--- config.mk ---
export PLATFORM = ihp-sg13g2
export DESIGN_NAME = car_turn_animator
export DESIGN_NICKNAME = d
export VERILOG_FILES = /design/src/rtl/car_anim_pkg.sv /design/src/rtl/car_emitter.sv /design/src/rtl/car_turn_animator.sv
export SDC_FILE = /design/constraint.sdc
export NUM_CORES = 1
export LEC_CHECK = 0
export BUFFER_PORTS_ARGS = -buffer_cell sg13g2_buf_2
export CAP_MARGIN = 25
export CORE_MARGIN = 18
export CORE_UTILIZATION = 50
export DETAILED_ROUTE_END_ITERATION = 7
export GPL_TIMING_DRIVEN = 1
export PLACE_DENSITY = 0.82
export RECOVER_POWER = 25
export SLEW_MARGIN = 30
export SYNTH_ARGS = -nofsm -noshare
export SYNTH_HDL_FRONTEND = slang
export SYNTH_SLANG_ARGS = --single-unit
--- constraint.sdc ---
create_clock -name traffic_clk -period 1 [get_ports traffic_clk]
set_input_delay 0.1 -clock traffic_clk [delete_from_list [all_inputs] [get_ports traffic_clk]]
set_output_delay 0.1 -clock traffic_clk [all_outputs]
set_load 0.03 [all_outputs]
--- src/rtl/car_anim_pkg.sv ---
// Shared types and helpers for the lane car animator.
package car_anim_pkg;

  typedef enum logic [1:0] {
    ST_IDLE,
    ST_EMIT,
    ST_GAP
  } emit_state_t;

  // Bits needed to hold a request count from 0 to max_pending inclusive.
  function automatic int pending_width(input int max_pending);
    return $clog2(max_pending + 1);
  endfunction

endpackage

--- src/rtl/car_emitter.sv ---
// Car emitter: request queue counter plus IDLE/EMIT/GAP sequencer that
// decides when a new car enters column 0 and how long it stays there.
module car_emitter
  import car_anim_pkg::*;
#(
  parameter int CAR_LEN     = 2,
  parameter int GAP         = 1,
  parameter int MAX_PENDING = 7,
  parameter int PW          = pending_width(MAX_PENDING)
) (
  input  logic          traffic_clk,
  input  logic          reset_n,
  input  logic          add_car,
  input  logic          hold,
  output logic          start,
  output logic          emit_on,
  output logic          decrement_car,
  output logic [PW-1:0] pending
);

  localparam int CNT_MAX = (CAR_LEN > GAP) ? CAR_LEN : GAP;
  localparam int CW      = $clog2(CNT_MAX + 1);
  localparam logic [CW-1:0] LAST_EMIT = CW'(CAR_LEN - 1);
  localparam logic [CW-1:0] LAST_GAP  = CW'(GAP - 1);
  localparam logic [PW-1:0] PEND_MAX  = PW'(MAX_PENDING);

  emit_state_t   state, state_nx;
  logic [CW-1:0] cnt, cnt_nx;
  logic [PW-1:0] pending_nx;
  logic          inc;

  // Next state: hold only gates the IDLE->EMIT decision; emit_on is the
  // value column 0 takes at the coming edge.
  always_comb begin
    state_nx = state;
    cnt_nx   = cnt;
    start    = 1'b0;
    emit_on  = 1'b0;
    case (state)
      ST_IDLE: begin
        if (!hold && (pending != '0 || add_car)) begin
          start    = 1'b1;
          emit_on  = 1'b1;
          state_nx = ST_EMIT;
          cnt_nx   = '0;
        end
      end
      ST_EMIT: begin
        if (cnt == LAST_EMIT) begin
          state_nx = ST_GAP;
          cnt_nx   = '0;
        end else begin
          emit_on = 1'b1;
          cnt_nx  = cnt + 1'b1;
        end
      end
      ST_GAP: begin
        if (cnt == LAST_GAP) begin
          state_nx = ST_IDLE;
          cnt_nx   = '0;
        end else begin
          cnt_nx = cnt + 1'b1;
        end
      end
      default: begin
        state_nx = ST_IDLE;
        cnt_nx   = '0;
      end
    endcase
  end

  // Request counter: a saturated queue still accepts a request when a
  // start frees a slot in the same cycle.
  always_comb begin
    inc        = add_car && ((pending != PEND_MAX) || start);
    pending_nx = pending;
    if (inc && !start) begin
      pending_nx = pending + 1'b1;
    end else if (!inc && start) begin
      pending_nx = pending - 1'b1;
    end
  end

  // Sequencer, counter and request-count registers.
  always_ff @(posedge traffic_clk or negedge reset_n) begin
    if (!reset_n) begin
      state         <= ST_IDLE;
      cnt           <= '0;
      pending       <= '0;
      decrement_car <= 1'b0;
    end else begin
      state         <= state_nx;
      cnt           <= cnt_nx;
      pending       <= pending_nx;
      decrement_car <= start;
    end
  end

endmodule

--- src/rtl/car_turn_animator.sv ---
// Lane animator: shifts emitted cars along a horizontal array and routes
// each car at the end either into the vertical turn array or off-screen.
module car_turn_animator
  import car_anim_pkg::*;
#(
  parameter int H_LEN       = 11,
  parameter int V_LEN       = 8,
  parameter int LANES       = 2,
  parameter int CAR_LEN     = 2,
  parameter int GAP         = 1,
  parameter int MAX_PENDING = 7
) (
  input  logic                                   traffic_clk,
  input  logic                                   reset_n,
  input  logic                                   add_car,
  input  logic                                   hold,
  input  logic                                   turn_en,
  output logic [LANES-1:0][H_LEN-1:0]            car_move_array_h,
  output logic [V_LEN-1:0][LANES-1:0]            car_move_array_v,
  output logic                                   decrement_car,
  output logic                                   car_exited,
  output logic [pending_width(MAX_PENDING)-1:0]  pending
);

  localparam int PW = pending_width(MAX_PENDING);

  logic                          start;
  logic                          emit_on;
  logic [H_LEN-1:0][LANES-1:0]   col;
  logic [H_LEN-1:0]              tag;
  logic [V_LEN-1:0][LANES-1:0]   row;
  logic                          s_now, s_next, t_now, t_next;

  car_emitter #(
    .CAR_LEN     (CAR_LEN),
    .GAP         (GAP),
    .MAX_PENDING (MAX_PENDING),
    .PW          (PW)
  ) u_emitter (
    .traffic_clk   (traffic_clk),
    .reset_n       (reset_n),
    .add_car       (add_car),
    .hold          (hold),
    .start         (start),
    .emit_on       (emit_on),
    .decrement_car (decrement_car),
    .pending       (pending)
  );

  // Shift arrays: tag travels with its column; the tag at the last column
  // decides whether the leaving cell turns or goes straight off-screen.
  always_ff @(posedge traffic_clk or negedge reset_n) begin
    if (!reset_n) begin
      col <= '0;
      tag <= '0;
      row <= '0;
    end else begin
      col[0] <= {LANES{emit_on}};
      tag[0] <= start ? turn_en : tag[0];
      for (int k = 1; k < H_LEN; k++) begin
        col[k] <= col[k-1];
        tag[k] <= tag[k-1];
      end
      row[0] <= tag[H_LEN-1] ? col[H_LEN-1] : '0;
      for (int r = 1; r < V_LEN; r++) begin
        row[r] <= row[r-1];
      end
    end
  end

  // Exit points: a straight cell in the last column, a turn cell in the
  // last row. "next" is what will occupy that point after the edge.
  always_comb begin
    s_now  = (|col[H_LEN-1]) & ~tag[H_LEN-1];
    s_next = (|col[H_LEN-2]) & ~tag[H_LEN-2];
    t_now  = |row[V_LEN-1];
    t_next = |row[V_LEN-2];
  end

  // Pulse when the trailing cell of a car leaves either exit point.
  always_ff @(posedge traffic_clk or negedge reset_n) begin
    if (!reset_n) begin
      car_exited <= 1'b0;
    end else begin
      car_exited <= (s_now & ~s_next) | (t_now & ~t_next);
    end
  end

  // Present the horizontal array lane-major for the drawing logic.
  always_comb begin
    car_move_array_h = '0;
    for (int l = 0; l < LANES; l++) begin
      for (int k = 0; k < H_LEN; k++) begin
        car_move_array_h[l][k] = col[k][l];
      end
    end
    car_move_array_v = row;
  end

endmodule
--- ihp-sg13g2_excerpts/config.mk ---
# From ihp-sg13g2/config.mk (excerpt)
# A value set with ?= is a default, which the design's own settings replace.
export DONT_USE_CELLS += \
sg13g2_lgcp_1 \
sg13g2_sighold \
sg13g2_slgcp_1 \
sg13g2_dfrbp_2
export CORE_MARGIN ?= 17.5
export PLACE_DENSITY ?= 0.65
export MIN_ROUTING_LAYER    ?= Metal2
export MAX_ROUTING_LAYER    ?= Metal5
--- ihp-sg13g2_excerpts/tech.lef ---
# From ihp-sg13g2/lef/sg13g2_tech.lef (excerpt)
LAYER Metal1
  TYPE ROUTING ;
  DIRECTION HORIZONTAL ;
  PITCH 0.42 ;
  WIDTH 0.16 ;
END Metal1
LAYER Metal2
  TYPE ROUTING ;
  DIRECTION VERTICAL ;
  PITCH 0.48 ;
  WIDTH 0.20 ;
END Metal2
LAYER Metal3
  TYPE ROUTING ;
  DIRECTION HORIZONTAL ;
  PITCH 0.42 ;
  WIDTH 0.20 ;
END Metal3
LAYER Metal4
  TYPE ROUTING ;
  DIRECTION VERTICAL ;
  PITCH 0.48 ;
  WIDTH 0.20 ;
END Metal4
LAYER Metal5
  TYPE ROUTING ;
  DIRECTION HORIZONTAL ;
  PITCH 0.42 ;
  WIDTH 0.20 ;
END Metal5
# From ihp-sg13g2/lef/sg13g2_stdcell.lef (excerpt)
SITE CoreSite
  CLASS CORE ;
  SIZE 0.48 BY 3.78 ;
END CoreSite
--- ihp-sg13g2_excerpts/setRC.tcl ---
# From ihp-sg13g2/setRC.tcl (excerpt)
# Resistance in kohm and capacitance in pF, per um of wire. Final timing uses extracted values instead.
set_layer_rc -layer Metal2 -resistance 2.53519E-03 -capacitance 1.69121E-04
set_layer_rc -layer Metal3 -resistance 1.54329E-03 -capacitance 1.82832E-04
set_layer_rc -layer Metal4 -resistance 6.31424E-04 -capacitance 1.66454E-04
set_layer_rc -layer Metal5 -resistance 6.84051E-04 -capacitance 8.57431E-05
set_wire_rc -signal -resistance 2.07259E-03 -capacitance 1.73072E-04
set_wire_rc -clock -resistance 2.48603E-03 -capacitance 1.44812E-04
--- ihp-sg13g2_excerpts/cells.lib ---
/* An excerpt, not the whole library; the values are those that the flow read. It holds, for a
   selection of cell families, the type with the most total area after synthesis (run 1). It also
   covers part of the worst setup path after synthesis (run 1). Delay tables are given for some arcs
   of that path, cut to the rows and columns near its slews and loads. Where several tables fit an
   arc's edges, the slowest sets its delay; tables that set no delay on this path are left out.
   Further tables are examples, with their first few index points only. Other cells, attributes and
   tables are omitted. */
/* ihp-sg13g2/lib/sg13g2_stdcell_typ_1p20V_25C.lib */
library (sg13g2_stdcell_typ_1p20V_25C) {
  delay_model : table_lookup;
  capacitive_load_unit (1,pf);
  leakage_power_unit : "1pW";
  time_unit : "1ns";
  voltage_unit : "1V";
  nom_temperature : 25;
  nom_voltage : 1.2;
  operating_conditions (sg13g2_stdcell_typ_1p20V_25C) {
    process : 1;
    temperature : 25;
    voltage : 1.2;
  }
  power_lut_template (POWER_7x7ds1) {
    variable_1 : input_transition_time;
    variable_2 : total_output_net_capacitance;
  }
  lu_table_template (TIMING_DELAY_7x7ds1) {
    variable_1 : input_net_transition;
    variable_2 : total_output_net_capacitance;
  }
  power_lut_template (passive_POWER_7x1ds1) {
    variable_1 : input_transition_time;
  }
  cell (sg13g2_and2_1) {
    area : 9.072;
    pin (X) {
      direction : "output";
      function : "(A*B)";
      timing () {
        related_pin : "A";
        timing_sense : positive_unate;
        timing_type : combinational;
        cell_rise (TIMING_DELAY_7x7ds1) {
          index_1 ("0.0186, 0.0966");
          index_2 ("0.001, 0.0234");
          values ( \
            "0.0662975, 0.135082", \
            "0.0984872, 0.168245" \
          );
        }
      }
    }
    pin (A) {
      direction : "input";
      capacitance : 0.00254256;
    }
    pin (B) {
      direction : "input";
      capacitance : 0.00253612;
    }
  }
  cell (sg13g2_buf_1) {
    area : 7.2576;
    cell_leakage_power : 110.317;
    pin (X) {
      direction : "output";
      function : "A";
      internal_power () {
        related_pin : "A";
        rise_power (POWER_7x7ds1) {
          index_1 ("0.0186, 0.0966, 0.174");
          index_2 ("0.001, 0.0234, 0.039");
          values ( \
            "0.00571442, 0.00612442, 0.00611389", \
            "0.00544305, 0.00577911, 0.00585591", \
            "0.00548104, 0.00572757, 0.00573619" \
          );
        }
      }
    }
    pin (A) {
      direction : "input";
      capacitance : 0.00226339;
    }
  }
  cell (sg13g2_dfrbpq_1) {
    area : 48.9888;
    cell_leakage_power : 510.516;
    pin (Q) {
      direction : "output";
      function : "IQ";
      timing () {
        related_pin : "CLK";
        timing_sense : non_unate;
        timing_type : rising_edge;
        cell_rise (TIMING_DELAY_7x7ds1) {
          index_1 ("0.0186, 0.0966");
          index_2 ("0.0234, 0.039, 0.0648, 0.108");
          values ( \
            "0.221556, 0.264872, 0.336742, 0.456284", \
            "0.259702, 0.303134, 0.374646, 0.494267" \
          );
        }
      }
    }
    pin (CLK) {
      direction : "input";
      capacitance : 0.00276968;
      internal_power () {
        rise_power (passive_POWER_7x1ds1) {
          index_1 ("0.0186, 0.0966");
          values ( \
            "0.0110468, 0.0106605" \
          );
        }
      }
    }
    pin (D) {
      direction : "input";
      capacitance : 0.00141962;
    }
    pin (RESET_B) {
      direction : "input";
      capacitance : 0.00508666;
    }
    ff (IQ,IQN) {
      clear : "RESET_B'";
      clocked_on : "CLK";
      next_state : "D";
    }
  }
  cell (sg13g2_mux2_1) {
    area : 18.144;
    pin (X) {
      direction : "output";
      function : "(!S*A0)+(S*A1)";
      timing () {
        related_pin : "S";
        timing_sense : negative_unate;
        timing_type : combinational;
        when : "(A0 * !A1)";
        cell_fall (TIMING_DELAY_7x7ds1) {
          index_1 ("0.0186, 0.0966");
          index_2 ("0.001, 0.0234, 0.039");
          values ( \
            "0.138607, 0.204684, 0.240811", \
            "0.171992, 0.237997, 0.274246" \
          );
        }
      }
    }
    pin (A0) {
      direction : "input";
      capacitance : 0.00278055;
    }
    pin (A1) {
      direction : "input";
      capacitance : 0.00288461;
    }
    pin (S) {
      direction : "input";
      capacitance : 0.00505031;
    }
  }
  cell (sg13g2_nor2_1) {
    area : 7.2576;
    pin (Y) {
      direction : "output";
      function : "!(A+B)";
      timing () {
        related_pin : "B";
        timing_sense : negative_unate;
        timing_type : combinational;
        cell_rise (TIMING_DELAY_7x7ds1) {
          index_1 ("0.0186, 0.0966, 0.174");
          index_2 ("0.001, 0.0234");
          values ( \
            "0.0354437, 0.167884", \
            "0.0583183, 0.203188", \
            "0.0706742, 0.236449" \
          );
        }
      }
    }
    pin (A) {
      direction : "input";
      capacitance : 0.00304068;
    }
    pin (B) {
      direction : "input";
      capacitance : 0.00291906;
    }
  }
  cell (sg13g2_nor2b_1) {
    area : 9.072;
    cell_leakage_power : 130.258;
    pin (Y) {
      direction : "output";
      function : "!(A+!B_N)";
    }
    pin (A) {
      direction : "input";
      capacitance : 0.00292348;
    }
    pin (B_N) {
      direction : "input";
      capacitance : 0.00226593;
    }
  }
  cell (sg13g2_nor4_2) {
    area : 21.7728;
    pin (Y) {
      direction : "output";
      function : "!(A+B+C+D)";
      timing () {
        related_pin : "B";
        timing_sense : negative_unate;
        timing_type : combinational;
        cell_fall (TIMING_DELAY_7x7ds1) {
          index_1 ("0.174, 0.3294");
          index_2 ("0.001, 0.0468, 0.078");
          values ( \
            "0.0791979, 0.167678, 0.210402", \
            "0.105038, 0.224296, 0.277721" \
          );
        }
      }
    }
    pin (A) {
      direction : "input";
      capacitance : 0.00575888;
    }
    pin (B) {
      direction : "input";
      capacitance : 0.00571716;
    }
    pin (C) {
      direction : "input";
      capacitance : 0.00567206;
    }
    pin (D) {
      direction : "input";
      capacitance : 0.00553397;
    }
  }
  cell (sg13g2_o21ai_1) {
    area : 9.072;
    cell_leakage_power : 126.64;
    pin (Y) {
      direction : "output";
      function : "!((A1+A2)*B1)";
    }
    pin (A1) {
      direction : "input";
      capacitance : 0.00337155;
    }
    pin (A2) {
      direction : "input";
      capacitance : 0.0033406;
    }
    pin (B1) {
      direction : "input";
      capacitance : 0.00320963;
    }
  }
}
## The excerpt's cells in the synthesized netlist (run 1)

Cells by type:

| cell type | number | area (um2) |
|---|---|---|
| dfrbpq_1 | 39 | 1,910.6 |
| buf_1 | 19 | 137.9 |
| o21ai_1 | 7 | 63.5 |
| nor2b_1 | 6 | 54.4 |
| nor4_2 | 2 | 43.5 |
| and2_1 | 3 | 27.2 |
| mux2_1 | 1 | 18.1 |
| nor2_1 | 2 | 14.5 |
| types not in the excerpt (16) | 27 | 353.7 |
| all cells | 106 | 2,623.5 |

## Cell delays on the worst setup path before layout (run 1)

Ideal clock, no wire load.

| start of the path | value |
|---|---|
| path kind | flip-flop to flip-flop |
| clock arrival at the launching flip-flop | 0.0000 ns |

Arcs:

| cell type | pins | edge in and out | input slew (ns) | load capacitance (pF) | arc delay (ns) | output arrival (ns) |
|---|---|---|---|---|---|---|
| dfrbpq_1 | CLK -> Q | rise -> rise | 0.0000 | 0.0534 | 0.2960 | 0.2960 |
| nor4_2 | B -> Y | rise -> fall | 0.2235 | 0.0051 | 0.0962 | 0.3922 |
| nor2_1 | B -> Y | fall -> rise | 0.0624 | 0.0060 | 0.0795 | 0.4717 |
| and2_1 | A -> X | rise -> rise | 0.0751 | 0.0065 | 0.1067 | 0.5784 |
| mux2_1 | S -> X | rise -> fall | 0.0416 | 0.0014 | 0.1497 | 0.7281 |

| end of the path | value |
|---|---|
| arrival time | 0.7281 ns |
| data required time | 0.8784 ns |
| slack | 0.1503 ns |

==> results.cfg, run 1 <==
[status]
status = finished, final reports clean

[detailed_routing]
drt_first_pass_iters = 4
vias = 909
ant_nets = 0
drc = 0
drt_iter0_drc = 63
post_drt_via_cell_ratio = 5.98
drt-wirelength-per-cell_um = 27.5
drt_wl_total_mm = 4.18

[flow_run]
max_cap_violations = 0

[clocking]
cts_sinks = 39
cts_buffers = 9
cts_resized = 0
cts_tree = built
htreeDepth = 3
hold_buffers = 0
clockRootBuffer = buf_4
clk_latency_ns = 0.21
cts_setup_buffers = 0
path_clk_slew_ns = 0.04
ctsLongestPathBuffers = 2

[pwr]
clkPwrFrac_pct = 11.1
p_total_w = 0.00582
switchingPower_w = 0.00175
power_leakage_nw = 137
p_sw_share_pct = 30.1
peakVddDrop_mv = 7.48
internal_power_w = 0.00407
p_comb_share_pct = 30.5
powerDensity_nw_per_um2 = 1910
seq_power_share_pct = 58.4

[yosys]
synth_top_area_share_pct = 72.8
syn_area_um2 = 2620
seq_area_frac_synth_pct = 72.8
synth.avg_cell_area_um2 = 24.8
syn_nets = 111
yosysWarnings = 1
ys_ff_latch = 39
yosys.area.top_type = dfrbpq_1
syn_inst = 106
ys_types = 24
synth_area_leaders = dfrbpq_1, buf_1, o21ai_1

[global_routing]
grt_max_degree = 9
grt_pass1_vias = 922
grt_pass1_wl_mm = 6.55
grt.overflow.total = 0
grt_use_total_pct = 5.24
antenna_found_initial = 0

[setup_path]
cp-start-kind = flip-flop
cp_cell_sequence = buf_1, nor2b_1, a22oi_1, o21ai_1
cp-end-kind = flip-flop
crit_arrival_ns = 0.96
worstSetupPathType = flip-flop to flip-flop
slowest_delay_ns = 0.23
reg2reg_slack_ns = 0.12
cp_max_fo = 8
crit_required_ns = 1.08
slowest_stage = dfrbpq_1

[sta]
finalSetupViolations = 0
hold_viol = 0
tns_ns = 0
max_freq_ghz = 1.14
fin_ws_ns = 0.123
fin_crit_sh_pct = 87.7
min_period_ns = 0.877
max_slew.worst_pin.slew_ns = 0.208
fin_skew_ns = 0.00272
slew_violations = 0
drv_fanout = 0
relSlewSlack_pct = 91.7
worst_hold_slack_ns = 0.0806
rsz0062_at_grt = false

[final_layout]
area_delta_synth_final_pct = 16.3
layout-drive-gt1-share_pct = 39.5
fillers = 234
fin_nets = 158
regArea_um2 = 1910
multiInputGateArea_um2 = 501
post-route-util_pct = 62.3
diodes = 0

[die]
io_pins = 48
core_area_um2 = 4900
taps = 0
dieArea_um2 = 11800
initial_core_util_pct = 53.6
rows = 18
die_w_um = 108
die_y_um = 108

[placed_design]
gp_congestion = 0.566
dp_worst_setup_slack_ns = 0.153
hpwl_mm = 3.31
numPortBuffers = 47

[hold_path]
hp-class = input port to flip-flop
synth_stat cells:
cell and number:
nor4_2 2, nor2b_1 6, and2_1 3, nor2b_2 1, a21oi_1 3, nand2_1 2, nand3b_1 2, buf_8 1
nand2b_2 1, inv_1 1, a22oi_1 2, mux4_1 1, nor2_1 2, o21ai_1 7, or2_1 2, mux2_1 1
buf_1 19, nand3_1 1, nand2b_1 5, nor3_2 1, xor2_1 1, dfrbpq_1 39, nand4_1 2, buf_16 1
per-layer routing:
| metal | part of all wire [%] | wire length, um | vias up | global-route usage, % |
|---|---|---|---|---|
| Metal5 | 0 | 0 | - | 0 |
| Metal4 | 2.6 | 107 | 0 | 0 |
| Metal3 | 46 | 1940 | 23 | 8.35 |
| Metal2 | 51 | 2130 | 417 | 13.2 |
| Metal1 | - | - | 469 | - |
power groups by stage:
| stage | Combinational (W) | Sequential (W) | Clock [W] |
|---|---|---|---|
| after CTS | 0.00180 | 0.00341 | 0.000666 |
| after detailed placement | 0.00180 | 0.00342 | 0 |
| final | 0.00177 | 0.00340 | 0.000647 |
| after floorplan | 0.000929 | 0.00373 | 0 |
| after global routing | 0.00188 | 0.00347 | 0.000716 |
| after global placement | 0.00177 | 0.00338 | 0 |
worst paths after layout:
check | startpoint | endpoint | cells past startpoint
setup / recovery | u_emitter.state[1] | u_emitter.cnt[1] | 4
setup reg to reg | u_emitter.state[1] | u_emitter.cnt[1] | 4
hold / removal | turn_en | tag[0] | 2
max in group asynchronous | reset_n | car_move_array_h[10] | 3
hold reg to reg | tag[2] | tag[3] | 0
min in group asynchronous | reset_n | u_emitter.pending[1] | 2
cells in the final DEF, fill, tap and decap left out:
master	instances
buf_2	46
dfrbpq_1	39
buf_1	11
buf_4	9
o21ai_1	7
nor2b_1	6
nand2b_1	5
and2_1	3
a21oi_1	3
nor4_2	2
nor2_1	2
or2_1	2
nand2_1	2
nand3b_1	2
a22oi_1	2
inv_1	2
nand4_1	2
nor3_2	1
nor2b_2	1
nand2b_2	1
mux4_1	1
mux2_1	1
xor2_1	1
nand3_1	1
through the flow:
stage | std cells | area (um^2)
after floorplan | 106 | 2620
after global placement | 142 | 2920
after detailed placement | 142 | 2920
after CTS | 152 | 3050
after global routing | 152 | 3050
final | 152 | 3050
flip-flops by register name (all words and copies together), names as in the netlist:
name,cells
u_emitter.state,2
u_emitter.pending,3
car_exited,1
car_move_array_h,11
u_emitter.cnt,2
u_emitter.decrement_car,1
tag,11
car_move_array_v,8
critical path, delay by kind of cell, from the launching register on:
| kind | cells | cell delay (ns) |
|---|---|---|
| buffers and inverters | 1 | 0.17 |
| AOI/OAI and AO/OA | 2 | 0.17 |
| and+or+nand+nor | 1 | 0.18 |
| DFF | 1 | 0.23 |
layout make-up:
class                           instances  area share, %
Clock buffer                            9           4.28
Clock inverter                          1          0.178
Inverter                                1          0.178
Multi-Input combinational cell         45           16.4
Sequential cell                        39           62.6
Timing Repair Buffer                   57           16.3
cells by family after synthesis:
logic type                count (synthesis)  share of synthesized area [%]
AOI/OAI and AO/OA                        12                           4.28
and+or+nand+nor                          30                           12.1
DFF                                      39                           72.8
buffers and inverters                    22                           8.09
muxes                                     2                           2.14
xor gates and xnor gates                  1                          0.553
No activity file was read; power rests on OpenSTA's default activity.
==> inputs of run 2 (changes only) <==
--- a/config.mk
+++ b/config.mk
@@ -13,6 +13,7 @@
 export GPL_TIMING_DRIVEN = 1
 export PLACE_DENSITY = 0.82
 export RECOVER_POWER = 25
+export REMOVE_ABC_BUFFERS = 1
 export SLEW_MARGIN = 30
 export SYNTH_ARGS = -nofsm -noshare
 export SYNTH_HDL_FRONTEND = slang
==> run 2 against run 1 <==
Net effect: clock power down 0.6%; sequential share of layout area is 0.075 points higher; maximum frequency decreased by 4.1%; via count shrank 2.8%; clock skew up 0.0011 ns; critical path depth stayed put; setup slack got worse by 0.037 ns; first-iteration DRC count fell by 32%; largest power group unchanged; global-route usage barely moved; total power is 0.20% lower; critical path type unchanged; critical endpoint is now u_emitter.cnt[0].
==> results.cfg, run 2 (synthesis gave the netlist of run 1 again) <==
[clocking]
hold_buffers = 0
htreeDepth = 3
cts_setup_buffers = 0
cts_tree = built
clockRootBuffer = buf_4
cts_resized = 0
path_clk_slew_ns = 0.04
clk_latency_ns = 0.21
ctsLongestPathBuffers = 2
cts_buffers = 9
cts_sinks = 39

[sta]
fin_crit_sh_pct = 91.5
slew_violations = 0
rsz0062_at_grt = false
tns_ns = 0
relSlewSlack_pct = 90.8
fin_skew_ns = 0.00383
hold_viol = 0
max_freq_ghz = 1.09
max_slew.worst_pin.slew_ns = 0.230
drv_fanout = 0
finalSetupViolations = 0
min_period_ns = 0.915
worst_hold_slack_ns = 0.0828

[final_layout]
diodes = 0
fin_nets = 157
regArea_um2 = 1910
area_delta_synth_final_pct = 16.1
fillers = 234
post-route-util_pct = 62.2
final_common_cell = buf_2
layout-drive-gt1-share_pct = 41.1
design_area_um2 = 3050
multiInputGateArea_um2 = 501
layout_common_cells = buf_2, dfrbpq_1, buf_4

[flow_run]
max_cap_violations = 0

[hold_path]
hp-class = input port to flip-flop
whs_path_depth = 2
hold_end = tag[0]
hold_start = turn_en

[setup_path]
r2r_end = u_emitter.cnt[0]
worstSetupPathType = flip-flop to flip-flop
cp-start-kind = flip-flop
slowest_stage = dfrbpq_1
r2r_start = u_emitter.pending[1]
slowest_delay_ns = 0.25
cp_max_fo = 7
crit_arrival_ns = 1.00
cp_cell_sequence = nor4_2, or2_1, nand3b_1, a22oi_1
reg2reg_slack_ns = 0.09
cp-end-kind = flip-flop
crit_required_ns = 1.08
reg2reg_depth = 4

[pwr]
clkPwrFrac_pct = 11.1
internal_power_w = 0.00407
p_comb_share_pct = 30.3
seq_power_share_pct = 58.7
power_leakage_nw = 137
p_sw_share_pct = 29.9
switchingPower_w = 0.00174
powerDensity_nw_per_um2 = 1910
peakVddDrop_mv = 11.3

[global_routing]
grt_pass1_wl_mm = 6.62
grt_pass1_vias = 930
grt_use_total_pct = 5.20
antenna_found_initial = 0
grt.overflow.total = 0
grt_max_degree = 9

[die]
die_w_um = 108
core_area_um2 = 4900
rows = 18
dieArea_um2 = 11800
io_pins = 48
die_y_um = 108
taps = 0
initial_core_util_pct = 53.6

[status]
status = finished, final reports clean

[detailed_routing]
post_drt_via_cell_ratio = 5.85
vias = 884
drt-wirelength-per-cell_um = 27.3
ant_nets = 0
drt_wl_total_mm = 4.13
drt_first_pass_iters = 4
drc = 0
drt_iter0_drc = 43

[placed_design]
hpwl_mm = 3.27
numPortBuffers = 47
gp_congestion = 0.555
postPlaceCellArea_um2 = 2930
-- run 2: cell count changes in the layout (fill, tap and decap cells not counted), sizes merged --
cell / before / now
buf: 66 / 65
-- run 2: area by class of cell --
class                           instances  share of cell area [%]
Sequential cell                        39                    62.7
Clock inverter                          1                   0.179
Multi-Input combinational cell         45                    16.4
Timing Repair Buffer                   56                    16.2
Clock buffer                            9                    4.29
Inverter                                1                   0.179
-- run 2: worst max-delay path: cells and delay by family, from the launching register on --
family	cells	cell delay, ns
AND/OR/NAND/NOR	3	0.43
flip-flops	1	0.25
AO/OA/AOI/OAI	1	0.10
-- run 2: metrics by stage --
step / worst slack [ns] / std cells / total power, W
after floorplan: 0.150 / 85 / 0.00443
after global placement: 0.193 / 141 / 0.00515
after detailed placement: 0.110 / 141 / 0.00522
after CTS: 0.0953 / 151 / 0.00588
after global routing: 0.0468 / 151 / 0.00607
final: 0.0853 / 151 / 0.00581
-- run 2: worst max path at each step --
stage	start	endpoint	slack (ns)	cells after the start
2_1_floorplan	u_emitter.pending[1]	tag[0]	0.15	4
3_3_place_gp	u_emitter.pending[1]	u_emitter.cnt[0]	0.19	4
3_5_place_dp	u_emitter.pending[1]	u_emitter.cnt[0]	0.11	4
4_1_cts	u_emitter.pending[1]	u_emitter.cnt[0]	0.1	4
5_1_grt	u_emitter.pending[1]	u_emitter.cnt[0]	0.05	4
6_report	u_emitter.pending[1]	u_emitter.cnt[0]	0.09	4
-- run 2: layer usage --
layer	GRT usage, %	vias up	wire length, um
Metal1	-	461	-
Metal2	13.3	403	2230
Metal3	8.17	20	1850
Metal4	0	0	50
Metal5	0	-	0
-- run 2: power groups by stage --
stage | clock network [W] | logic (W) | registers, W
finish | 0.000643 | 0.00176 | 0.00341
global route | 0.000709 | 0.00187 | 0.00349
CTS | 0.000662 | 0.00179 | 0.00342
detailed placement | 0 | 0.00179 | 0.00343
global placement | 0 | 0.00175 | 0.00340
floorplan | 0 | 0.000348 | 0.00409
==> inputs of run 3 (changes only) <==
--- a/config.mk
+++ b/config.mk
@@ -5,13 +5,14 @@
 export SDC_FILE = /design/constraint.sdc
 export NUM_CORES = 1
 export LEC_CHECK = 0
+export ABC_AREA = 1
 export BUFFER_PORTS_ARGS = -buffer_cell sg13g2_buf_2
 export CAP_MARGIN = 25
 export CORE_MARGIN = 18
-export CORE_UTILIZATION = 50
+export CORE_UTILIZATION = 30
 export DETAILED_ROUTE_END_ITERATION = 7
 export GPL_TIMING_DRIVEN = 1
-export PLACE_DENSITY = 0.82
+export PLACE_DENSITY = 0.55
 export RECOVER_POWER = 25
 export REMOVE_ABC_BUFFERS = 1
 export SLEW_MARGIN = 30
==> run 3 against run 2 <==
Net effect: sequential share of layout area is 0.22 points higher; largest cell class unchanged; via count is 1.7% higher; core utilization is 24 points lower; clock skew is 0.0021 ns lower; critical endpoint is now u_emitter.pending[0]; area after synthesis is 5.0% lower.
==> results.cfg, run 3 <==
[detailed_routing]
drc = 0
ant_nets = 0
vias = 899
wl_metal3_mm = 1.91
wl_metal4_um = 25
post_drt_via_cell_ratio = 5.45
drt_first_pass_iters = 4
drt_iter0_drc = 35
drt-wirelength-per-cell_um = 25.2
drt_wl_total_mm = 4.16
wl_metal2_mm = 2.23

[setup_path]
cp-startpoint = u_emitter.pending[1]
cp-end-kind = flip-flop
cp_max_fo = 2
cp_cell_sequence = nor2_2, nand2_2, nand3_1, buf_1, nand3_1, o21ai_1, xor2_1
crit_arrival_ns = 1.06
r2r_start = u_emitter.pending[1]
crit_path_frequent_cell = nand3_1
slowest_delay_ns = 0.19
worstSetupPathType = flip-flop to flip-flop
slowest_stage = dfrbpq_2
crit_required_ns = 1.09
cp-start-kind = flip-flop

[final_layout]
diodes = 0
area_delta_synth_final_pct = 22.2
fin_nets = 171
design_area_um2 = 3040
layout_common_cells = buf_2, dfrbpq_1, buf_1
layout-drive-gt1-share_pct = 38.8
final_common_cell = buf_2

[placed_design]
numPortBuffers = 47
gp_congestion = 0.485
postPlaceCellArea_um2 = 2820
hpwl_mm = 3.12

[sta]
drv_fanout = 0
max_slew.worst_pin.slew_ns = 0.197
fin_skew_ns = 0.00176
slew_violations = 0
worst_hold_slack_ns = 0.0867
min_period_ns = 0.968
finalSetupViolations = 0
relSlewSlack_pct = 92.2
max_freq_ghz = 1.03
hold_viol = 0
fin_crit_sh_pct = 96.8

[die]
io_pins = 48
die_y_um = 127
core_area_um2 = 7890
taps = 0
initial_core_util_pct = 31.6
dieArea_um2 = 16200
rows = 23
die_w_um = 127

[global_routing]
grt_use_total_pct = 3.69
grt_pass1_vias = 942
grt.overflow.total = 0
grt_max_degree = 9
antenna_found_initial = 0
grt_pass1_wl_mm = 6.16

[clocking]
cts_tree = built
clockRootBuffer = buf_4
hold_buffers = 0
path_clk_slew_ns = 0.04
htreeDepth = 3
clk_latency_ns = 0.22
cts_sinks = 39
ctsLongestPathBuffers = 2
cts_buffers = 9

[pwr]
clkPwrFrac_pct = 11.3
power_leakage_nw = 318
switchingPower_w = 0.00174
powerDensity_nw_per_um2 = 1900
peakVddDrop_mv = 6.90
p_total_w = 0.00578
p_sw_share_pct = 30.0
internal_power_w = 0.00405
p_comb_share_pct = 31.1
seq_power_share_pct = 57.6

[yosys]
yosysWarnings = 1
synth.top_cells.by_count = dfrbpq_1, buf_1, nand2_1
synth_most_common_cell = dfrbpq_1
syn_area_um2 = 2490
syn_inst = 109
yosys.area.top_type = dfrbpq_1
seq_area_frac_synth_pct = 76.7
synth.avg_cell_area_um2 = 22.9
ys_types = 17
synth_top_area_share_pct = 76.7
synthFlopType = dfrbpq_1
ys_ff_latch = 39
synth_area_leaders = dfrbpq_1, buf_1, nand2_1

[status]
status = finished, final reports clean

[hold_path]
hold_start = turn_en
hp-class = input port to flip-flop

[flow_run]
max_cap_violations = 0
[run 3: cell count changes in the layout (fill, tap and decap cells not counted), moves of 3 or more]
cell      delta
and2_1       -3
buf_1       +10
dfrbpq_1     -3
dfrbpq_2     +3
inv_1        +9
nand2_1      +8
nand3_1      +3
nor2b_1      -5
[run 3: logic make-up after synthesis]
logic type	count (synthesis)	share of synthesized area [%]
compound gates	11	4.08
xor+xnor	2	1.17
buf+inv	30	8.67
flops	39	76.7
mux	1	0.801
simple gates	26	8.59
[run 3: layer usage]
layer	share of wire, %	GRT usage, %	up-vias
Metal4	0.60	0	0
Metal5	0	0	-
Metal2	53	9.13	423
Metal1	-	-	471
Metal3	46	5.99	5
[run 3: path summary, 6_finish.rpt]
check                                       end  slack (ns)  depth (start not counted)
max                        u_emitter.pending[0]        0.03                          7
min                                      tag[0]        0.09                          2
max reg2reg                u_emitter.pending[0]        0.03                          7
min reg2reg                              tag[6]        0.20                          0
max in group asynchronous   car_move_array_h[3]        0.39                          3
min in group asynchronous  u_emitter.pending[2]        0.18                          1
[run 3: cell type report]
type,count,area (um^2)
Clock inverter,1,5.44
Inverter,10,54.4
Multi-Input combinational cell,40,372
Clock buffer,9,131
Timing Repair Buffer,66,566
Fill cell,496,4840
Sequential cell,39,1920
[run 3: power by group through the flow]
stage | registers (W) | logic, W | clock network, W
3_3_place_gp | 0.00335 | 0.00169 | 0
6_report | 0.00333 | 0.00180 | 0.000655
4_1_cts | 0.00336 | 0.00174 | 0.000683
3_5_place_dp | 0.00337 | 0.00171 | 0
2_1_floorplan | 0.00401 | 0.000323 | 0
5_1_grt | 0.00340 | 0.00192 | 0.000740
[run 3: repair_timing]
action,in CTS,in global routing
setup buffers,3,7
resized for setup,1,4
pin swaps,0,3
endpoints found under the setup margin,3,3
[run 3: worst max-delay path, delay by kind of cell, from the launching register on]
kind            cells  cell delay [ns]
compound gates      1             0.11
flops               1             0.19
buf+inv             1             0.09
xor+xnor            1             0.14
simple gates        4             0.29
[run 3: stage by stage]
| step | worst slack (ns) | utilization (%) | cells | setup TNS, ns |
|---|---|---|---|---|
| 2_1_floorplan | -0.0692 | - | 89 | -0.153 |
| 3_3_place_gp | 0.0246 | 35.8 | 145 | 0 |
| 3_5_place_dp | -0.0679 | 35.8 | 145 | -0.171 |
| 4_1_cts | 0.0142 | 37.9 | 158 | 0 |
| 5_1_grt | -0.0241 | 38.6 | 165 | -0.0505 |
| 6_report | 0.0320 | 38.6 | 165 | 0 |
